File: src/rtl/timer_irq_if.sv
// Data-memory bus bundle between the MIPS core (master) and the interval timer (slave).
// Word-aligned byte addressing; reads and writes complete in the cycle presented.
interface timer_irq_if;
  logic [31:0] addr;
  logic [31:0] wdata;
  logic [31:0] rdata;
  logic        MemRead;
  logic        MemWrite;

  modport master (
    output addr,
    output wdata,
    output MemRead,
    output MemWrite,
    input  rdata
  );

  modport slave (
    input  addr,
    input  wdata,
    input  MemRead,
    input  MemWrite,
    output rdata
  );
endinterface

File: src/rtl/timer_irq.sv
// Memory-mapped auto-reload interval timer driving the core's external interrupt request.
// Optional prescaler compiled in with TIMER_PRESCALER_EN (PRESCALE clocks per tick).
module timer_irq #(
  parameter logic [31:0] BASE_ADDR = 32'h4000_0000,
  parameter int          PRESCALE  = 16
) (
  input  logic        clk,
  input  logic        reset,
  timer_irq_if.slave  bus,
  input  logic        irq_mask,
  output logic        IRQ
);

  logic [31:0] th_q, th_d;
  logic [31:0] tl_q, tl_d;
  logic        tim_en_q, tim_en_d;
  logic        irq_en_q, irq_en_d;
  logic        irq_status_q, irq_status_d;

  logic [29:0] base_word;
  logic [29:0] addr_word;
  logic        sel_th, sel_tl, sel_tcon;
  logic        wr_th, wr_tl, wr_tcon;
  logic        tick;
  logic        overflow;
  logic        unused_bits;

  // Byte-offset bits are don't-care; decode on word addresses only.
  assign base_word = BASE_ADDR[31:2];
  assign addr_word = bus.addr[31:2];
  assign sel_th    = (addr_word == base_word);
  assign sel_tl    = (addr_word == (base_word + 30'd1));
  assign sel_tcon  = (addr_word == (base_word + 30'd2));

  assign wr_th   = bus.MemWrite && sel_th;
  assign wr_tl   = bus.MemWrite && sel_tl;
  assign wr_tcon = bus.MemWrite && sel_tcon;

  assign unused_bits = ^{bus.addr[1:0], PRESCALE[0]};

`ifdef TIMER_PRESCALER_EN
  localparam logic [15:0] PRESCALE_MAX = 16'(PRESCALE - 1);

  logic [15:0] presc_q, presc_d;

  // A TCON write that stops the timer also restarts the prescale phase.
  always_comb begin
    presc_d = presc_q;
    if (wr_tcon && !bus.wdata[0]) begin
      presc_d = '0;
    end else if (tim_en_q) begin
      if (presc_q == PRESCALE_MAX) begin
        presc_d = '0;
      end else begin
        presc_d = presc_q + 16'd1;
      end
    end
  end

  assign tick = tim_en_q && (presc_q == PRESCALE_MAX);

  always_ff @(posedge clk or negedge reset) begin
    if (!reset) begin
      presc_q <= '0;
    end else begin
      presc_q <= presc_d;
    end
  end
`else
  assign tick = tim_en_q;
`endif

  assign overflow = tick && (tl_q == 32'hFFFF_FFFF);

  // Bus writes beat a same-cycle tick; reload always uses the pre-edge TH.
  always_comb begin
    th_d         = th_q;
    tl_d         = tl_q;
    tim_en_d     = tim_en_q;
    irq_en_d     = irq_en_q;
    irq_status_d = irq_status_q;

    if (wr_th) begin
      th_d = bus.wdata;
    end

    if (wr_tl) begin
      tl_d = bus.wdata;
    end else if (tick) begin
      tl_d = overflow ? th_q : (tl_q + 32'd1);
    end

    if (wr_tcon) begin
      tim_en_d = bus.wdata[0];
      irq_en_d = bus.wdata[1];
      if (bus.wdata[2]) begin
        irq_status_d = 1'b0;
      end
    end

    if (overflow && irq_en_q) begin
      irq_status_d = 1'b1;
    end
  end

  always_ff @(posedge clk or negedge reset) begin
    if (!reset) begin
      th_q         <= '0;
      tl_q         <= '0;
      tim_en_q     <= 1'b0;
      irq_en_q     <= 1'b0;
      irq_status_q <= 1'b0;
    end else begin
      th_q         <= th_d;
      tl_q         <= tl_d;
      tim_en_q     <= tim_en_d;
      irq_en_q     <= irq_en_d;
      irq_status_q <= irq_status_d;
    end
  end

  always_comb begin
    bus.rdata = '0;
    if (bus.MemRead) begin
      if (sel_th) begin
        bus.rdata = th_q;
      end else if (sel_tl) begin
        bus.rdata = tl_q;
      end else if (sel_tcon) begin
        bus.rdata = {29'b0, irq_status_q, irq_en_q, tim_en_q};
      end
    end
  end

  // Masking only hides the request; the pending status survives kernel mode.
  assign IRQ = irq_status_q && irq_en_q && !irq_mask;

endmodule

File: src/flat_wrapper.sv
// flat-port wrapper written by rule: the top's interface ports become plain ports
module timer_irq_flat 
#(
  parameter logic [31:0] BASE_ADDR = 32'h4000_0000,
  parameter int          PRESCALE  = 16
)
  (clk, reset, irq_mask, IRQ, bus_addr, bus_wdata, bus_MemRead, bus_MemWrite, bus_rdata);
  timer_irq_if bus_i ();
  input  logic clk;
  input  logic reset;
  input  logic irq_mask;
  output logic IRQ;
  input wire logic [$bits(bus_i.addr)-1:0] bus_addr;
  input wire logic [$bits(bus_i.wdata)-1:0] bus_wdata;
  input wire logic [$bits(bus_i.MemRead)-1:0] bus_MemRead;
  input wire logic [$bits(bus_i.MemWrite)-1:0] bus_MemWrite;
  output wire logic [$bits(bus_i.rdata)-1:0] bus_rdata;
  assign bus_i.addr = bus_addr;
  assign bus_i.wdata = bus_wdata;
  assign bus_i.MemRead = bus_MemRead;
  assign bus_i.MemWrite = bus_MemWrite;
  assign bus_rdata = bus_i.rdata;
  timer_irq #(.BASE_ADDR(BASE_ADDR), .PRESCALE(PRESCALE)) u_core (.clk(clk), .reset(reset), .bus(bus_i), .irq_mask(irq_mask), .IRQ(IRQ));
endmodule
File: config.mk
export PLATFORM = ihp-sg13g2
export DESIGN_NAME = timer_irq_flat
export DESIGN_NICKNAME = d
export VERILOG_FILES = /design/src/rtl/timer_irq_if.sv /design/src/rtl/timer_irq.sv /design/src/flat_wrapper.sv
export SDC_FILE = /design/constraint.sdc
export NUM_CORES = 1
export LEC_CHECK = 0
export ABC_AREA = 1
export BUFFER_PORTS_ARGS = -buffer_cell sg13g2_buf_2
export CAP_MARGIN = 20
export CORE_ASPECT_RATIO = 1.1
export CORE_MARGIN = 20
export CORE_UTILIZATION = 24
export CTS_BUF_LIST = sg13g2_buf_2
export DETAILED_ROUTE_END_ITERATION = 8
export SLEW_MARGIN = 10
export SYNTH_ARGS = -nofsm -noshare
export SYNTH_HDL_FRONTEND = slang
export SYNTH_SLANG_ARGS = --single-unit
File: constraint.sdc
create_clock -name clk -period 2 [get_ports clk]
set_input_delay 0.4 -clock clk [delete_from_list [all_inputs] [get_ports clk]]
set_output_delay 0.4 -clock clk [all_outputs]
set_load 0.005 [all_outputs]
File: ihp-sg13g2_excerpts/config.mk
# From ihp-sg13g2/config.mk (excerpt)
# The design's config.mk overrides what is set with ?=.
export DONT_USE_CELLS += \
sg13g2_lgcp_1 \
sg13g2_sighold \
sg13g2_slgcp_1 \
sg13g2_dfrbp_2
export CORE_MARGIN ?= 17.5
export PLACE_DENSITY ?= 0.65
export MIN_ROUTING_LAYER    ?= Metal2
export MAX_ROUTING_LAYER    ?= Metal5
File: ihp-sg13g2_excerpts/tech.lef
# From ihp-sg13g2/lef/sg13g2_tech.lef (excerpt)
LAYER Metal1
  TYPE ROUTING ;
  DIRECTION HORIZONTAL ;
  PITCH 0.42 ;
  WIDTH 0.16 ;
END Metal1
LAYER Metal2
  TYPE ROUTING ;
  DIRECTION VERTICAL ;
  PITCH 0.48 ;
  WIDTH 0.20 ;
END Metal2
LAYER Metal3
  TYPE ROUTING ;
  DIRECTION HORIZONTAL ;
  PITCH 0.42 ;
  WIDTH 0.20 ;
END Metal3
LAYER Metal4
  TYPE ROUTING ;
  DIRECTION VERTICAL ;
  PITCH 0.48 ;
  WIDTH 0.20 ;
END Metal4
LAYER Metal5
  TYPE ROUTING ;
  DIRECTION HORIZONTAL ;
  PITCH 0.42 ;
  WIDTH 0.20 ;
END Metal5
# From ihp-sg13g2/lef/sg13g2_stdcell.lef (excerpt)
SITE CoreSite
  CLASS CORE ;
  SIZE 0.48 BY 3.78 ;
END CoreSite
File: ihp-sg13g2_excerpts/setRC.tcl
# From ihp-sg13g2/setRC.tcl (excerpt)
# kohm/um and pF/um, for estimates until the routed wires are extracted.
set_layer_rc -layer Metal2 -resistance 2.53519E-03 -capacitance 1.69121E-04
set_layer_rc -layer Metal3 -resistance 1.54329E-03 -capacitance 1.82832E-04
set_layer_rc -layer Metal4 -resistance 6.31424E-04 -capacitance 1.66454E-04
set_layer_rc -layer Metal5 -resistance 6.84051E-04 -capacitance 8.57431E-05
set_wire_rc -signal -resistance 2.07259E-03 -capacitance 1.73072E-04
set_wire_rc -clock -resistance 2.48603E-03 -capacitance 1.44812E-04
File: ihp-sg13g2_excerpts/cells.lib
/* An excerpt, not the whole library; the values are those that the flow read. It holds, for a
   selection of cell families, the type with the most total area after synthesis (run 1). It also
   covers part of the worst setup path after synthesis (run 1). Delay tables are given for some arcs
   of that path, cut to the rows and columns near its slews and loads. Further tables are examples,
   with their first few index points only. Other cells, attributes and tables are omitted. */
/* ihp-sg13g2/lib/sg13g2_stdcell_typ_1p20V_25C.lib */
library (sg13g2_stdcell_typ_1p20V_25C) {
  delay_model : table_lookup;
  capacitive_load_unit (1,pf);
  leakage_power_unit : "1pW";
  time_unit : "1ns";
  voltage_unit : "1V";
  nom_temperature : 25;
  nom_voltage : 1.2;
  operating_conditions (sg13g2_stdcell_typ_1p20V_25C) {
    process : 1;
    temperature : 25;
    voltage : 1.2;
  }
  power_lut_template (POWER_7x7ds1) {
    variable_1 : input_transition_time;
    variable_2 : total_output_net_capacitance;
  }
  lu_table_template (TIMING_DELAY_7x7ds1) {
    variable_1 : input_net_transition;
    variable_2 : total_output_net_capacitance;
  }
  power_lut_template (passive_POWER_7x1ds1) {
    variable_1 : input_transition_time;
  }
  cell (sg13g2_buf_8) {
    area : 23.5872;
    pin (X) {
      direction : "output";
      function : "A";
      timing () {
        related_pin : "A";
        timing_sense : positive_unate;
        timing_type : combinational;
        cell_rise (TIMING_DELAY_7x7ds1) {
          index_1 ("0.0966, 0.174");
          index_2 ("0.001, 0.1872, 0.312");
          values ( \
            "0.0936785, 0.167695, 0.211413", \
            "0.118276, 0.194256, 0.23788" \
          );
        }
      }
    }
    pin (A) {
      direction : "input";
      capacitance : 0.00856578;
    }
  }
  cell (sg13g2_dfrbpq_1) {
    area : 48.9888;
    cell_leakage_power : 510.516;
    pin (Q) {
      direction : "output";
      function : "IQ";
      timing () {
        related_pin : "CLK";
        timing_sense : non_unate;
        timing_type : rising_edge;
        cell_rise (TIMING_DELAY_7x7ds1) {
          index_1 ("0.0186, 0.0966, 0.174");
          index_2 ("0.001, 0.0234, 0.039");
          values ( \
            "0.156312, 0.221556, 0.264872", \
            "0.193883, 0.259702, 0.303134", \
            "0.219552, 0.28525, 0.328671" \
          );
        }
      }
    }
    pin (CLK) {
      direction : "input";
      capacitance : 0.00276968;
      internal_power () {
        rise_power (passive_POWER_7x1ds1) {
          index_1 ("0.0186, 0.0966");
          values ( \
            "0.0110468, 0.0106605" \
          );
        }
      }
    }
    pin (D) {
      direction : "input";
      capacitance : 0.00141962;
    }
    pin (RESET_B) {
      direction : "input";
      capacitance : 0.00508666;
    }
    ff (IQ,IQN) {
      clear : "RESET_B'";
      clocked_on : "CLK";
      next_state : "D";
    }
  }
  cell (sg13g2_mux2_1) {
    area : 18.144;
    cell_leakage_power : 246.339;
    pin (X) {
      direction : "output";
      function : "(!S*A0)+(S*A1)";
    }
    pin (A0) {
      direction : "input";
      capacitance : 0.00278055;
    }
    pin (A1) {
      direction : "input";
      capacitance : 0.00288461;
    }
    pin (S) {
      direction : "input";
      capacitance : 0.00505031;
    }
  }
  cell (sg13g2_nand2_1) {
    area : 7.2576;
    cell_leakage_power : 81.2456;
    pin (Y) {
      direction : "output";
      function : "!(A*B)";
      internal_power () {
        related_pin : "B";
        rise_power (POWER_7x7ds1) {
          index_1 ("0.0186, 0.0966");
          index_2 ("0.001, 0.0234");
          values ( \
            "0.00191815, 0.00206323", \
            "0.00176814, 0.00192937" \
          );
        }
      }
    }
    pin (A) {
      direction : "input";
      capacitance : 0.00288593;
    }
    pin (B) {
      direction : "input";
      capacitance : 0.00297812;
    }
  }
  cell (sg13g2_nand3_1) {
    area : 9.072;
    pin (Y) {
      direction : "output";
      function : "!(A*B*C)";
      timing () {
        related_pin : "A";
        timing_sense : negative_unate;
        timing_type : combinational;
        cell_fall (TIMING_DELAY_7x7ds1) {
          index_1 ("0.0186, 0.0966");
          index_2 ("0.001, 0.0234");
          values ( \
            "0.0439296, 0.180243", \
            "0.0694206, 0.217081" \
          );
        }
      }
    }
    pin (A) {
      direction : "input";
      capacitance : 0.00287977;
    }
    pin (B) {
      direction : "input";
      capacitance : 0.00300949;
    }
    pin (C) {
      direction : "input";
      capacitance : 0.00297917;
    }
  }
  cell (sg13g2_nor2_1) {
    area : 7.2576;
    cell_leakage_power : 82.9235;
    pin (Y) {
      direction : "output";
      function : "!(A+B)";
    }
    pin (A) {
      direction : "input";
      capacitance : 0.00304068;
    }
    pin (B) {
      direction : "input";
      capacitance : 0.00291906;
    }
  }
  cell (sg13g2_nor2_2) {
    area : 10.8864;
    pin (Y) {
      direction : "output";
      function : "!(A+B)";
      timing () {
        related_pin : "B";
        timing_sense : negative_unate;
        timing_type : combinational;
        cell_rise (TIMING_DELAY_7x7ds1) {
          index_1 ("0.0186, 0.0966, 0.174, 0.3294");
          index_2 ("0.001, 0.0234");
          values ( \
            "0.0310609, 0.0993172", \
            "0.0515849, 0.133242", \
            "0.062146, 0.161613", \
            "0.0767924, 0.204997" \
          );
        }
      }
    }
    pin (A) {
      direction : "input";
      capacitance : 0.00580332;
    }
    pin (B) {
      direction : "input";
      capacitance : 0.00560432;
    }
  }
  cell (sg13g2_o21ai_1) {
    area : 9.072;
    cell_leakage_power : 126.64;
    pin (Y) {
      direction : "output";
      function : "!((A1+A2)*B1)";
    }
    pin (A1) {
      direction : "input";
      capacitance : 0.00337155;
    }
    pin (A2) {
      direction : "input";
      capacitance : 0.0033406;
    }
    pin (B1) {
      direction : "input";
      capacitance : 0.00320963;
    }
  }
}
=== The excerpt's cells in the synthesized netlist (run 1) ===
{| class="wikitable"
|+ Cells by type
! cell !! count !! total area (sq um)
|-
| dfrbpq_1 || 67 || 3,282.2
|-
| nand2_1 || 95 || 689.5
|-
| o21ai_1 || 71 || 644.1
|-
| nor2_1 || 60 || 435.5
|-
| mux2_1 || 23 || 417.3
|-
| nand3_1 || 13 || 117.9
|-
| buf_8 || 4 || 94.3
|-
| nor2_2 || 2 || 21.8
|-
| other types (19) || 207 || 1,942.0
|-
| total || 542 || 7,644.6
|}

=== Slew, load and delay along the worst setup path after synthesis (run 1) ===
No wires, ideal clock.

* Path kind: reg2reg
* Launch clock arrival: 0.0000 ns

{| class="wikitable"
|+ Arc by arc
! cell !! arc !! edges !! input slew (ns) !! output load (pF) !! arc delay (ns) !! output arrival (ns)
|-
| dfrbpq_1 || CLK to Q || rise to rise || 0.0000 || 0.0185 || 0.1981 || 0.1981
|-
| nand3_1 || C to Y || rise to fall || 0.0842 || 0.0114 || 0.1436 || 0.3417
|-
| nor3_2 || C to Y || fall to rise || 0.1206 || 0.0174 || 0.1521 || 0.4938
|-
| nand4_1 || A to Y || rise to fall || 0.1546 || 0.0111 || 0.1857 || 0.6795
|-
| nor3_2 || C to Y || fall to rise || 0.1707 || 0.0174 || 0.1650 || 0.8446
|-
| nand4_1 || A to Y || rise to fall || 0.1608 || 0.0112 || 0.1893 || 1.0339
|-
| nor3_2 || C to Y || fall to rise || 0.1733 || 0.0123 || 0.1402 || 1.1741
|-
| nand4_1 || A to Y || rise to fall || 0.1324 || 0.0165 || 0.2251 || 1.3992
|-
| nor2_2 || B to Y || fall to rise || 0.2204 || 0.0094 || 0.1072 || 1.5064
|-
| nand3_1 || A to Y || rise to fall || 0.0897 || 0.0036 || 0.0838 || 1.5902
|-
| buf_4 || A to X || fall to fall || 0.0660 || 0.0168 || 0.0962 || 1.6864
|-
| nor2_2 || B to Y || fall to rise || 0.0294 || 0.0205 || 0.0950 || 1.7814
|-
| buf_8 || A to X || rise to rise || 0.1045 || 0.0576 || 0.1187 || 1.9001
|-
| a21oi_2 || A1 to Y || rise to fall || 0.0450 || 0.0032 || 0.0502 || 1.9504
|-
| o21ai_1 || A2 to Y || fall to rise || 0.0371 || 0.0014 || 0.0684 || 2.0187
|}

* Data arrival time: 2.0187 ns
* Data required time: 1.8732 ns
* Setup slack: -0.1455 ns

==> impl_results.md, run 1 <==
* Launching point of the worst reg2reg path: u_core.tl_q[2]$_DFFE_PN0P_
* Filler Cells Inserted at 2,135
* Min Clock Period, post-route at 1.989 ns
* Worst reg2reg endpoint: u_core.tl_q[3]$_DFFE_PN0P_
* I/O Buffers at 99
* CP Launch Type: flip-flop
* Post-synthesis register bit count at 67
* Top cells by count, synth: 95 x nand2_1, 71 x o21ai_1, 67 x dfrbpq_1, 60 x nor2_1, 48 x inv_1
* XOR/XNOR Fraction of Synth Area at 1.139%
* Final Max Slew Viols at 0
* DR iter-0 viols at 162
* WHS Endpoint: u_core.th_q[6]$_DFFE_PN0P_
* First-pass GRT wire length at 30,640 µm
* Routed length on Metal3 at 8833 µm
* Drt first pass iters at 4
* CP required at 2.21 ns
* Count leader, synth: nand2_1
* Max FO, Critical Path at 8
* Mean post-synth cell area at 14.11 µm²
* Starting Density at 24.80%
* CP Capture Type: flip-flop
* Worst min-delay path category: primary input to flip-flop
* Initial antenna violation count at 0
* Syn_nets at 611
* Via-to-Cell Ratio at 5.819
* Worst hold slack at 0.2394 ns
* DRT antenna net count at 0
* Final setup fails at 0
* RSZ-0062 raised after global routing: true
* Total die area at 47,750 µm²
* WL Metal2 at 10,950 µm
* Drt drc at 0
* Gp weighted congestion at 0.5021
* Unique cell type count in the Yosys netlist at 27
* CTS root buf: buf_2
* TritonCTS clock tree: done
* Register area share after synthesis at 42.94%
* Clock latency at the later pin of the worst-skew pair at 0.35 ns
* VDD IR max at 4640 µV
* Yosys top cell area share at 42.94%
* Layout Nets at 815
* Ant diodes at 0
* Tap cells at 0
* Synth area leader: dfrbpq_1
* Critical Path AT at 2.20 ns
* CTS H-tree depth at 4
* Fraction of layout cells with a size suffix above 1 at 29.46%
* WL Metal4 at 520 µm
* Post-Syn Instances at 542
* Outcome: complete, but fails checks
* IO Pins at 102
* Worst reg2reg setup slack at 0.01 ns
* Main synth FF type: dfrbpq_1
* Fin util at 32.59%
* Clock net sink count at 67
* Cell leakage power at 1340 nW
* Routed len/inst at 26.83 µm
* Worst slew margin at 90.35%
* Total Power at 2.386 mW
* Die Y at 227.2 µm
* Worst slew pin tran at 0.2419 ns
* Failing checks: fanout limit
* Clock tree buffer depth at 2
* Max Freq at 0.5027 GHz
* Layout Area Growth over Synthesis at 31.39%
* Cts hold-fix bufs at 0
* R2R depth at 14
* Post-synthesis compound-gate area fraction at 21.01%
* Cells on Worst Hold Path at 2
* Number of global-route vias before repair at 4,582
* Skew final at 0.01407 ns
* Global Route Usage Sum at 5.642%
* Register clock-pin slew on the reported worst setup and hold paths at 0.07 ns
* Mux contribution to synthesized area at 5.459%
* Mapped Area at 7646 µm²
* Post-detail-place hpwl at 16,050 µm
* # rows at 48
* Gr ovfl total at 0
* Final TNS setup at 0 ns
* WL final at 20,310 µm
* Setup WS post-layout at 0.01065 ns
* Largest net degree at the start of global routing at 17
* Synth area leaders: dfrbpq_1 43%, nand2_1 9.0%, o21ai_1 8.4%, nor2_1 5.7%, mux2_1 5.5%
* Pre-CTS setup slack at -0.03361 ns
* Max-cap violation count at 0
* Crit share post-route at 99.47%
* Ratio of total power to cell area at 237.5 nW/µm²
* Max-fanout violation count at 1
* Largest family of logic cells by synthesized area: simple AND/OR/NAND/NOR gates
* Fin. Hold Viols at 0
* Simple-gate share of the synthesized area at 22.24%
* Inserted Clock Buffers at 17
* Synth Warn # at 1
* Crit Path Category: flip-flop to flip-flop
* Die Wd at 210.2 µm
* Via count at 4,405
* Min-Delay Startpoint: bus_wdata[6]
* Placeable Area at 30,830 µm²
## per-stage QoR
stage	std cells	cell area, µm²
final	757	10050
after global routing	757	10050
after CTS	735	9475
after detailed placement	703	9215
after global placement	703	9215
after floorplan	542	7650
## placed cells by master, fill, tap and decap left out, drive strengths merged, types with 2 or more instances in the layout
cell type / instances
buf: 232
a21oi: 49
o21ai: 71
nand4: 5
nand2b: 7
nand2: 95
a22oi: 33
a221oi: 3
nor4: 10
nor2: 62
nor3: 14
mux2: 23
xnor2: 5
nand3: 13
dfrbpq: 67
nor2b: 2
inv: 61
## power by group
group          internal [mW]  switching, mW
clock network          0.185          0.332
registers               1.77    0.000000131
logic                 0.0465         0.0543
total                   2.00          0.387
## what timing repair did
item,4_1_cts,5_1_grt
gates resized for setup,3,53
gates cloned,0,0
hold endpoints to repair,0,0
pin swaps,1,20
setup endpoints to repair,23,63
setup buffers,2,22
## per-layer routing
layer / track usage [%] / share of wire, % / vias to the layer above
Metal1: - / - / 2322
Metal2: 14.07 / 54 / 1996
Metal3: 9.079 / 43 / 85
Metal4: 0 / 2.6 / 2
Metal5: 0 / 0.034 / -
## area by class of cell
class                   count  area (µm²)  area share, %
multi-input cells         397        3957          39.39
flip-flops and latches     67        3286          32.71
repair buffers            215        2315          23.05
inverters                  48       263.1          2.619
clock buffers              17       154.2          1.535
clock inverters            13       70.76         0.7044
## worst max path at each step
stage | slack (ns) | start | depth (start not counted) | endpoint
after global placement | -0.03 | bus_addr[12] | 13 | u_core.tl_q[21]$_DFFE_PN0P_
after detailed placement | -0.03 | u_core.tl_q[0]$_DFFE_PN0P_ | 13 | u_core.tl_q[3]$_DFFE_PN0P_
final | 0.01 | u_core.tl_q[2]$_DFFE_PN0P_ | 14 | u_core.tl_q[3]$_DFFE_PN0P_
after floorplan | -0.12 | u_core.tl_q[0]$_DFFE_PN0P_ | 14 | u_core.tl_q[15]$_DFFE_PN0P_
after CTS | -0.03 | u_core.tl_q[0]$_DFFE_PN0P_ | 13 | u_core.tl_q[21]$_DFFE_PN0P_
after global routing | -0.17 | u_core.tl_q[2]$_DFFE_PN0P_ | 14 | u_core.tl_q[3]$_DFFE_PN0P_
## kinds of logic (layout without fill, tap and decap cells)
kind of cell              count (synthesis)  in the layout
xor gates and xnor gates                  6              6
AOI/OAI and AO/OA                       157            157
buffers and inverters                    78            293
DFF                                      67             67
and+or+nand+nor                         211            211
muxes                                    23             23
## worst max-delay path, cell delays in order, from the launching register on
cell and delay [ns]:
dfrbpq_1 0.20, nand3_1 0.12, nor3_2 0.10, nand4_1 0.21
nor3_2 0.12, nand4_1 0.16, nor3_2 0.13, nand4_1 0.18
nor2_2 0.08, nand3_1 0.12, nor2_2 0.10, buf_2 0.11
buf_8 0.10, a21oi_2 0.05, o21ai_1 0.09
## sequential cells by signal (all words and copies together), names as in the netlist
| register | flops |
|---|---|
| u_core.irq_en_q | 1 |
| u_core.tick | 1 |
| u_core.tl_q | 32 |
| u_core.th_q | 32 |
| u_core.irq_status_q | 1 |
(Power assumes the default switching activity.)
==> run 2: changes to the inputs <==
--- a/config.mk
+++ b/config.mk
@@ -13,6 +13,7 @@
 export CORE_UTILIZATION = 24
 export CTS_BUF_LIST = sg13g2_buf_2
 export DETAILED_ROUTE_END_ITERATION = 8
+export PLACE_DENSITY = 0.4
 export SLEW_MARGIN = 10
 export SYNTH_ARGS = -nofsm -noshare
 export SYNTH_HDL_FRONTEND = slang
==> run 2 against run 1 <==
- global-route usage grew 0.27 points
- critical path type unchanged
- largest cell class unchanged
- the flow finishes with violations (fanout limit, setup timing)
- critical endpoint is now u_core.tl_q[27]$_DFFE_PN0P_
- die area is the same
- worst hold slack lost 0.0088 ns
- combinational power grew 4%
- clock skew is essentially flat
- sequential share of layout area is essentially flat
==> impl_results.md, run 2 (synthesis results as in run 1) <==
* Outcome: complete, but fails checks (unchanged)
* Failing checks: fanout limit, setup timing (was fanout limit)
* CP bufs+invs at 4 (was 2)
* Total die area at 47,750 µm² (unchanged)
* Layout Area Growth over Synthesis at 31.42% (was 31.39%)
* Register clock-pin slew on the reported worst setup and hold paths at 0.07 ns (about the same)
* Max-fanout violation count at 1 (unchanged)
* First-pass GRT wire length at 31,550 µm (was 30,640 µm)
* Global Route Usage Sum at 5.912% (was 5.642%)
* CTS root buf: buf_2 (unchanged)
* I/O Buffers at 99 (unchanged)
* Routed len/inst at 28.29 µm (was 26.83 µm)
* Drt drc at 0 (unchanged)
* Gp weighted congestion at 0.5001 (was 0.5021)
* Crit path max-delay family: simple AND/OR/NAND/NOR gates (unchanged)
* Clock latency at the later pin of the worst-skew pair at 0.36 ns (was 0.35 ns)
* DRT antenna net count at 0 (unchanged)
* Ant diodes at 0 (unchanged)
* Layout Nets at 807 (was 815)
* CP Launch Type: flip-flop (unchanged)
* Inserted Clock Buffers at 17 (unchanged)
* Crit share post-route at 102.4% (was 99.47%)
* Min Clock Period, post-route at 2.048 ns (was 1.989 ns)
* Final setup fails at 13 (was 0)
* Worst min-delay path category: primary input to flip-flop (unchanged)
* Crit-path cells: nand3_1 -> nor3_2 -> nand4_1 -> nor3_2 -> nand4_1 -> buf_2 -> nor3_2 -> nand4_1 -> buf_2 -> buf_1 -> nor3_2 -> buf_2 -> nand2_1 -> nand2b_1 -> nand2_1 -> nand3_1 -> nand2_1 -> nand2_1 (was nand3_1 -> nor3_2 -> nand4_1 -> nor3_2 -> nand4_1 -> nor3_2 -> nand4_1 -> nor2_2 -> nand3_1 -> nor2_2 -> buf_2 -> buf_8 -> a21oi_2 -> o21ai_1)
* Number of global-route vias before repair at 4,562 (was 4,582)
* Via count at 4,340 (was 4,405)
* CP Capture Type: flip-flop (unchanged)
* Post-detail-place hpwl at 16,780 µm (was 16,050 µm)
* Fin. Hold Viols at 0 (unchanged)
* P_sw at 0.4137 mW (was 0.3868 mW)
* Combinational share of power at 4.3% (was 4.2%)
* Commonest non-fill, non-tap cell in the layout: buf_2 (unchanged)
* Final Max Slew Viols at 0 (unchanged)
* Flop pwr share at 72.5% (was 74.0%)
* IO Pins at 102 (unchanged)
* Max FO, Critical Path at 4 (was 8)
* Skew final at 0.01430 ns (was 0.01407 ns)
* Clock tree buffer depth at 2 (unchanged)
* Fraction of layout cells with a size suffix above 1 at 29.03% (was 29.46%)
* Largest net degree at the start of global routing at 17 (unchanged)
* Max-cap violation count at 0 (unchanged)
* Worst hold slack at 0.2306 ns (was 0.2394 ns)
* Cell leakage power at 1342 nW (was 1340 nW)
* Ratio of total power to cell area at 242.2 nW/µm² (was 237.5 nW/µm²)
* Sw frac at 17.00% (was 16.21%)
* RSZ-0062 raised after global routing: true (unchanged)
* Die Wd at 210.2 µm (unchanged)
* Most frequent cells in the layout: 129 x buf_2, 91 x nand2_1, 71 x o21ai_1 (was 136 x buf_2, 89 x nand2_1, 71 x o21ai_1)
* Total Power at 2.434 mW (was 2.386 mW)
* Setup WS post-layout at -0.04802 ns (was 0.01065 ns)
* WL final at 21,240 µm (was 20,310 µm)
* Worst slew margin at 88.22% (was 90.35%)
* CP peak stage delay at 0.20 ns (was 0.21 ns)
* Clock share of power at 23.2% (was 21.7%)
* Pre-CTS setup slack at -0.02894 ns (was -0.03361 ns)
* Clock net sink count at 67 (unchanged)
* Crit Path Category: flip-flop to flip-flop (unchanged)
* Die Y at 227.2 µm (unchanged)
* Initial antenna violation count at 0 (unchanged)
* Placeable Area at 30,830 µm² (unchanged)
* Worst slew pin tran at 0.2954 ns (was 0.2419 ns)
* Starting Density at 24.80% (unchanged)
* Max Freq at 0.4883 GHz (was 0.5027 GHz)
* Gr ovfl total at 0 (unchanged)
* Critical Path AT at 2.29 ns (was 2.20 ns)
* P_int at 2.019 mW (was 1.998 mW)
* Tap cells at 0 (unchanged)
* Slowest-stage cell, CP: dfrbpq_1 (was nand4_1)
* Drt first pass iters at 4 (unchanged)
* VDD IR max at 3769 µV (was 4640 µV)
* CP required at 2.25 ns (was 2.21 ns)
* Via-to-Cell Ratio at 5.779 (was 5.819)
* DR iter-0 viols at 105 (was 162)
* # rows at 48 (unchanged)
* Top flop regs: u_core.th_q: 32 flops, u_core.tl_q: 32 flops (unchanged)
* TritonCTS clock tree: done (unchanged)
* CTS H-tree depth at 4 (unchanged)
==> run 2: changes by cell type in the layout (fill, tap and decap cells not counted), moves of 3 or more <==
cell    before  now
nor2_2       7   10
buf_2      136  129
buf_4       12    9
nor2_1      55   52
buf_8       16   20
==> run 2: final cells by class <==
class	instances	area, µm²
inverter	48	263.1
clock inverter	13	70.76
fill	2111	20780
multi-input combinational	397	3972
clock buffer	19	172.4
timing repair buffer	207	2284
sequential	67	3286
==> run 2: worst register-to-register path: cells and delay by family (launching register included) <==
kind                   cells  stage delay (ns)
AND/OR/NAND/NOR           14             1.31
buffers and inverters      4             0.45
flip-flops                 1             0.20
==> run 2: path summary, 6_finish.rpt <==
check	cells past startpoint	slack [ns]	startpoint	to
hold / removal	3	0.23	bus_wdata[26]	u_core.th_q[26]$_DFFE_PN0P_
setup reg to reg	18	-0.05	u_core.tl_q[2]$_DFFE_PN0P_	u_core.tl_q[27]$_DFFE_PN0P_
min in group asynchronous	1	0.30	reset	u_core.tl_q[11]$_DFFE_PN0P_
setup / recovery	18	-0.05	u_core.tl_q[2]$_DFFE_PN0P_	u_core.tl_q[27]$_DFFE_PN0P_
max in group asynchronous	3	1.15	reset	u_core.th_q[23]$_DFFE_PN0P_
hold reg to reg	2	0.31	u_core.irq_en_q$_DFFE_PN0P_	u_core.irq_status_q$_DFFE_PN0P_
==> run 2: repair_timing <==
action / in CTS / in global routing
pin swaps: 1 / 24
gates cloned: 0 / 0
hold buffers: 0 / 0
endpoints found under the hold margin: 0 / 0
setup endpoints to repair: 29 / 65
resized for setup: 2 / 46
setup buffers: 1 / 16
==> run 2: per-layer routing <==
layer | GRT usage [%] | wire length, µm
Metal5 | 0 | 0
Metal4 | 0 | 299
Metal3 | 9.293 | 8968
Metal2 | 15.03 | 11980
==> run 2: power by group through the flow <==
stage	Combinational, mW	Clock [mW]	Sequential [mW]
floorplan	0.0115	0	1.80
global placement	0.0921	0	1.80
detailed placement	0.0939	0	1.80
CTS	0.0942	0.584	1.76
global route	0.116	0.643	1.76
finish	0.105	0.564	1.76
==> run 2: per-stage QoR <==
stage          area, µm²  cells  setup TNS, ns  utilization, %
3_5_place_dp        9297    705        -0.2473           30.16
3_3_place_gp        9297    705        -0.1852           30.16
5_1_grt            10050    751         -5.822           32.59
2_1_floorplan       7650    542         -2.393               -
4_1_cts             9558    738       -0.01578           31.00
6_report           10050    751        -0.1518           32.59
==> run 3: changes to the inputs <==
--- a/config.mk
+++ b/config.mk
@@ -11,7 +11,7 @@
 export CORE_ASPECT_RATIO = 1.1
 export CORE_MARGIN = 20
 export CORE_UTILIZATION = 24
-export CTS_BUF_LIST = sg13g2_buf_2
+export CTS_BUF_LIST = sg13g2_buf_4
 export DETAILED_ROUTE_END_ITERATION = 8
 export PLACE_DENSITY = 0.4
 export SLEW_MARGIN = 10
==> run 3 against run 2 <==
- clock-buffer cell count is 2 lower
- first-iteration DRC count up 5.7%
- routed wire length about the same
- highest routed layer is now Metal5
- critical endpoint is now u_core.tl_q[20]$_DFFE_PN0P_
- sequential share of layout area fell by 0.43 points
- the flow finishes with violations (fanout limit)
- via count hardly changed
- die area is the same
- maximum frequency rose by 2.9%
==> impl_results.md, run 3 (synthesis results as in run 1) <==
* Post-detail-place hpwl at 16,780 µm (unchanged)
* Outcome: complete, but fails checks (unchanged)
* Routed length on Metal3 at 9003 µm (was 8968 µm)
* Worst slew margin at 88.08% (was 88.22%)
* Placeable Area at 30,830 µm² (unchanged)
* CTS root buf: buf_4 (was buf_2)
* Routed len/inst at 28.24 µm (was 28.29 µm)
* Critical Path AT at 2.15 ns (was 2.29 ns)
* DRT antenna net count at 0 (unchanged)
* # rows at 48 (unchanged)
* Drt first pass iters at 4 (unchanged)
* First-pass GRT wire length at 31,550 µm (unchanged)
* Fraction of layout cells with a size suffix above 1 at 28.82% (was 29.03%)
* Die Wd at 210.2 µm (unchanged)
* Max FO, Critical Path at 8 (was 4)
* Cts hold-fix bufs at 0 (unchanged)
* Sw frac at 16.36% (was 17.00%)
* Min Clock Period, post-route at 1.990 ns (was 2.048 ns)
* DR iter-0 viols at 111 (was 105)
* P_sw at 0.4224 mW (was 0.4137 mW)
* Commonest non-fill, non-tap cell in the layout: buf_2 (unchanged)
* Flop pwr share at 68.8% (was 72.5%)
* Cell leakage power at 1339 nW (was 1342 nW)
* Worst hold slack at 0.2907 ns (was 0.2306 ns)
* Via count at 4,343 (was 4,340)
* Global Route Usage Sum at 5.912% (unchanged)
* Clock latency at the later pin of the worst-skew pair at 0.30 ns (was 0.36 ns)
* I/O Buffers at 99 (unchanged)
* CTS H-tree depth at 4 (unchanged)
* Drt drc at 0 (unchanged)
* Crit share post-route at 99.49% (was 102.4%)
* Number of global-route vias before repair at 4,560 (was 4,562)
* Placed cells at 705 (unchanged)
* P_int at 2.158 mW (was 2.019 mW)
* CP Launch Type: flip-flop (unchanged)
* Post-Place Cell Area at 9297 µm² (unchanged)
* Gp weighted congestion at 0.5001 (unchanged)
* Clock net sink count at 67 (unchanged)
* Total die area at 47,750 µm² (unchanged)
* Metal2 Resource Use GR at 15.02% (was 15.03%)
* Worst slew pin tran at 0.2990 ns (was 0.2954 ns)
* Skew final at 0.006990 ns (was 0.01430 ns)
* Max-cap violation count at 0 (unchanged)
* IO Pins at 102 (unchanged)
* Setup WS post-layout at 0.01021 ns (was -0.04802 ns)
* Via-to-Cell Ratio at 5.768 (was 5.779)
* Max Freq at 0.5026 GHz (was 0.4883 GHz)
* WL Metal2 at 11,950 µm (was 11,980 µm)
* Crit Path Category: flip-flop to flip-flop (unchanged)
* Gr ovfl total at 0 (unchanged)
* RSZ-0062 raised after global routing: true (unchanged)
* Final instance area at 10,180 µm² (was 10,050 µm²)
* Max-fanout violation count at 1 (unchanged)
* Top flop regs: u_core.th_q: 32 flops, u_core.tl_q: 32 flops (unchanged)
* CP Capture Type: flip-flop (unchanged)
* Layout Cells excl Fill at 753 (was 751)
* Die Y at 227.2 µm (unchanged)
* Busiest grt layer: Metal2 (unchanged)
* Clock share of power at 27.1% (was 23.2%)
* Final Max Slew Viols at 0 (unchanged)
* Layout Area Growth over Synthesis at 33.15% (was 31.42%)
* Ant diodes at 0 (unchanged)
* Ratio of total power to cell area at 253.6 nW/µm² (was 242.2 nW/µm²)
* Metal4 usage at 0% (unchanged)
* Clock tree buffer depth at 2 (unchanged)
* Grt Metal3 use at 9.300% (was 9.293%)
* Initial antenna violation count at 0 (unchanged)
* Most frequent cells in the layout: 108 x buf_2, 90 x nand2_1, 71 x o21ai_1 (was 129 x buf_2, 91 x nand2_1, 71 x o21ai_1)
* Total Power at 2.582 mW (was 2.434 mW)
* WL Metal4 at 307 µm (was 299 µm)
* WL final at 21,260 µm (was 21,240 µm)
* Register clock-pin slew on the reported worst setup and hold paths at 0.05 ns (was 0.07 ns)
* Tap cells at 0 (unchanged)
* Fin. Hold Viols at 0 (unchanged)
* CP required at 2.16 ns (was 2.25 ns)
* Final setup fails at 0 (was 13)
* Pre-CTS setup slack at -0.02894 ns (unchanged)
* Worst min-delay path category: primary input to flip-flop (unchanged)
* Layout Nets at 809 (was 807)
* Combinational share of power at 4.1% (was 4.3%)
* Starting Density at 24.80% (unchanged)
* Largest net degree at the start of global routing at 17 (unchanged)
* Inserted Clock Buffers at 17 (unchanged)
* TritonCTS clock tree: done (unchanged)
* VDD IR max at 4794 µV (was 3769 µV)
* Failing checks: fanout limit (was fanout limit, setup timing)
## run 3: cell types whose count changed in the layout (fill, tap and decap cells not counted), moves of 2 or more
cell and delta:
buf_4 +17, inv_1 +2, buf_2 -21, buf_8 +2
nor3_1 -2, nor3_2 +2, buf_1 +2
## run 3: critical path, cell delays in order, from the launching register on
cell and delay [ns]:
dfrbpq_2 0.19, nand3_1 0.13, nor3_2 0.11, nand4_1 0.18, nor3_2 0.12, nand4_1 0.11, buf_2 0.11, nor3_2 0.08
nand4_1 0.10, buf_2 0.12, nor2_2 0.06, nand3_1 0.12, nor2_2 0.08, buf_2 0.11, buf_8 0.10, a21oi_2 0.05
o21ai_1 0.09
## run 3: layout make-up
class	instances	area, µm²
inverters	48	263.1
clock buffers	17	246.8
clock inverters	15	81.65
repair buffers	209	2328
multi-input cells	397	3975
fillers	2093	20650
flip-flops and latches	67	3286
## run 3: timing repair
item                                    4_1_cts  5_1_grt
gates resized for setup                       2       49
endpoints found under the setup margin       29       65
pin swaps                                     1       21
setup buffers                                 1       17
## run 3: final timing paths
kind                                             start                     endpoint  cells after the start  slack (ns)
max                         u_core.tl_q[0]$_DFFE_PN0P_  u_core.tl_q[20]$_DFFE_PN0P_                     16        0.01
min                                      bus_wdata[26]  u_core.th_q[26]$_DFFE_PN0P_                      3        0.29
max reg2reg                 u_core.tl_q[0]$_DFFE_PN0P_  u_core.tl_q[20]$_DFFE_PN0P_                     16        0.01
min reg2reg                u_core.th_q[31]$_DFFE_PN0P_  u_core.th_q[31]$_DFFE_PN0P_                      2        0.31
max in group asynchronous                        reset  u_core.th_q[23]$_DFFE_PN0P_                      3        1.09
min in group asynchronous                        reset  u_core.tl_q[11]$_DFFE_PN0P_                      1        0.36
## run 3: per-stage QoR
step	utilization [%]	TNS, ns
5_1_grt	33.02	-4.427
6_report	33.02	0
2_1_floorplan	-	-2.393
4_1_cts	31.28	-0.009810
3_3_place_gp	30.16	-0.1852
3_5_place_dp	30.16	-0.2473
## run 3: power groups by stage
stage / Sequential (mW) / Combinational [mW] / Clock (mW)
after floorplan: 1.80 / 0.0115 / 0
after global placement: 1.80 / 0.0921 / 0
after detailed placement: 1.80 / 0.0939 / 0
after CTS: 1.78 / 0.0942 / 0.728
after global routing: 1.77 / 0.116 / 0.781
final: 1.78 / 0.105 / 0.700
## run 3: per-layer routing
layer,vias to the layer above,part of all wire [%]
Metal1,2322,-
Metal3,60,42
Metal2,1959,56
Metal5,-,0.0094
Metal4,2,1.4
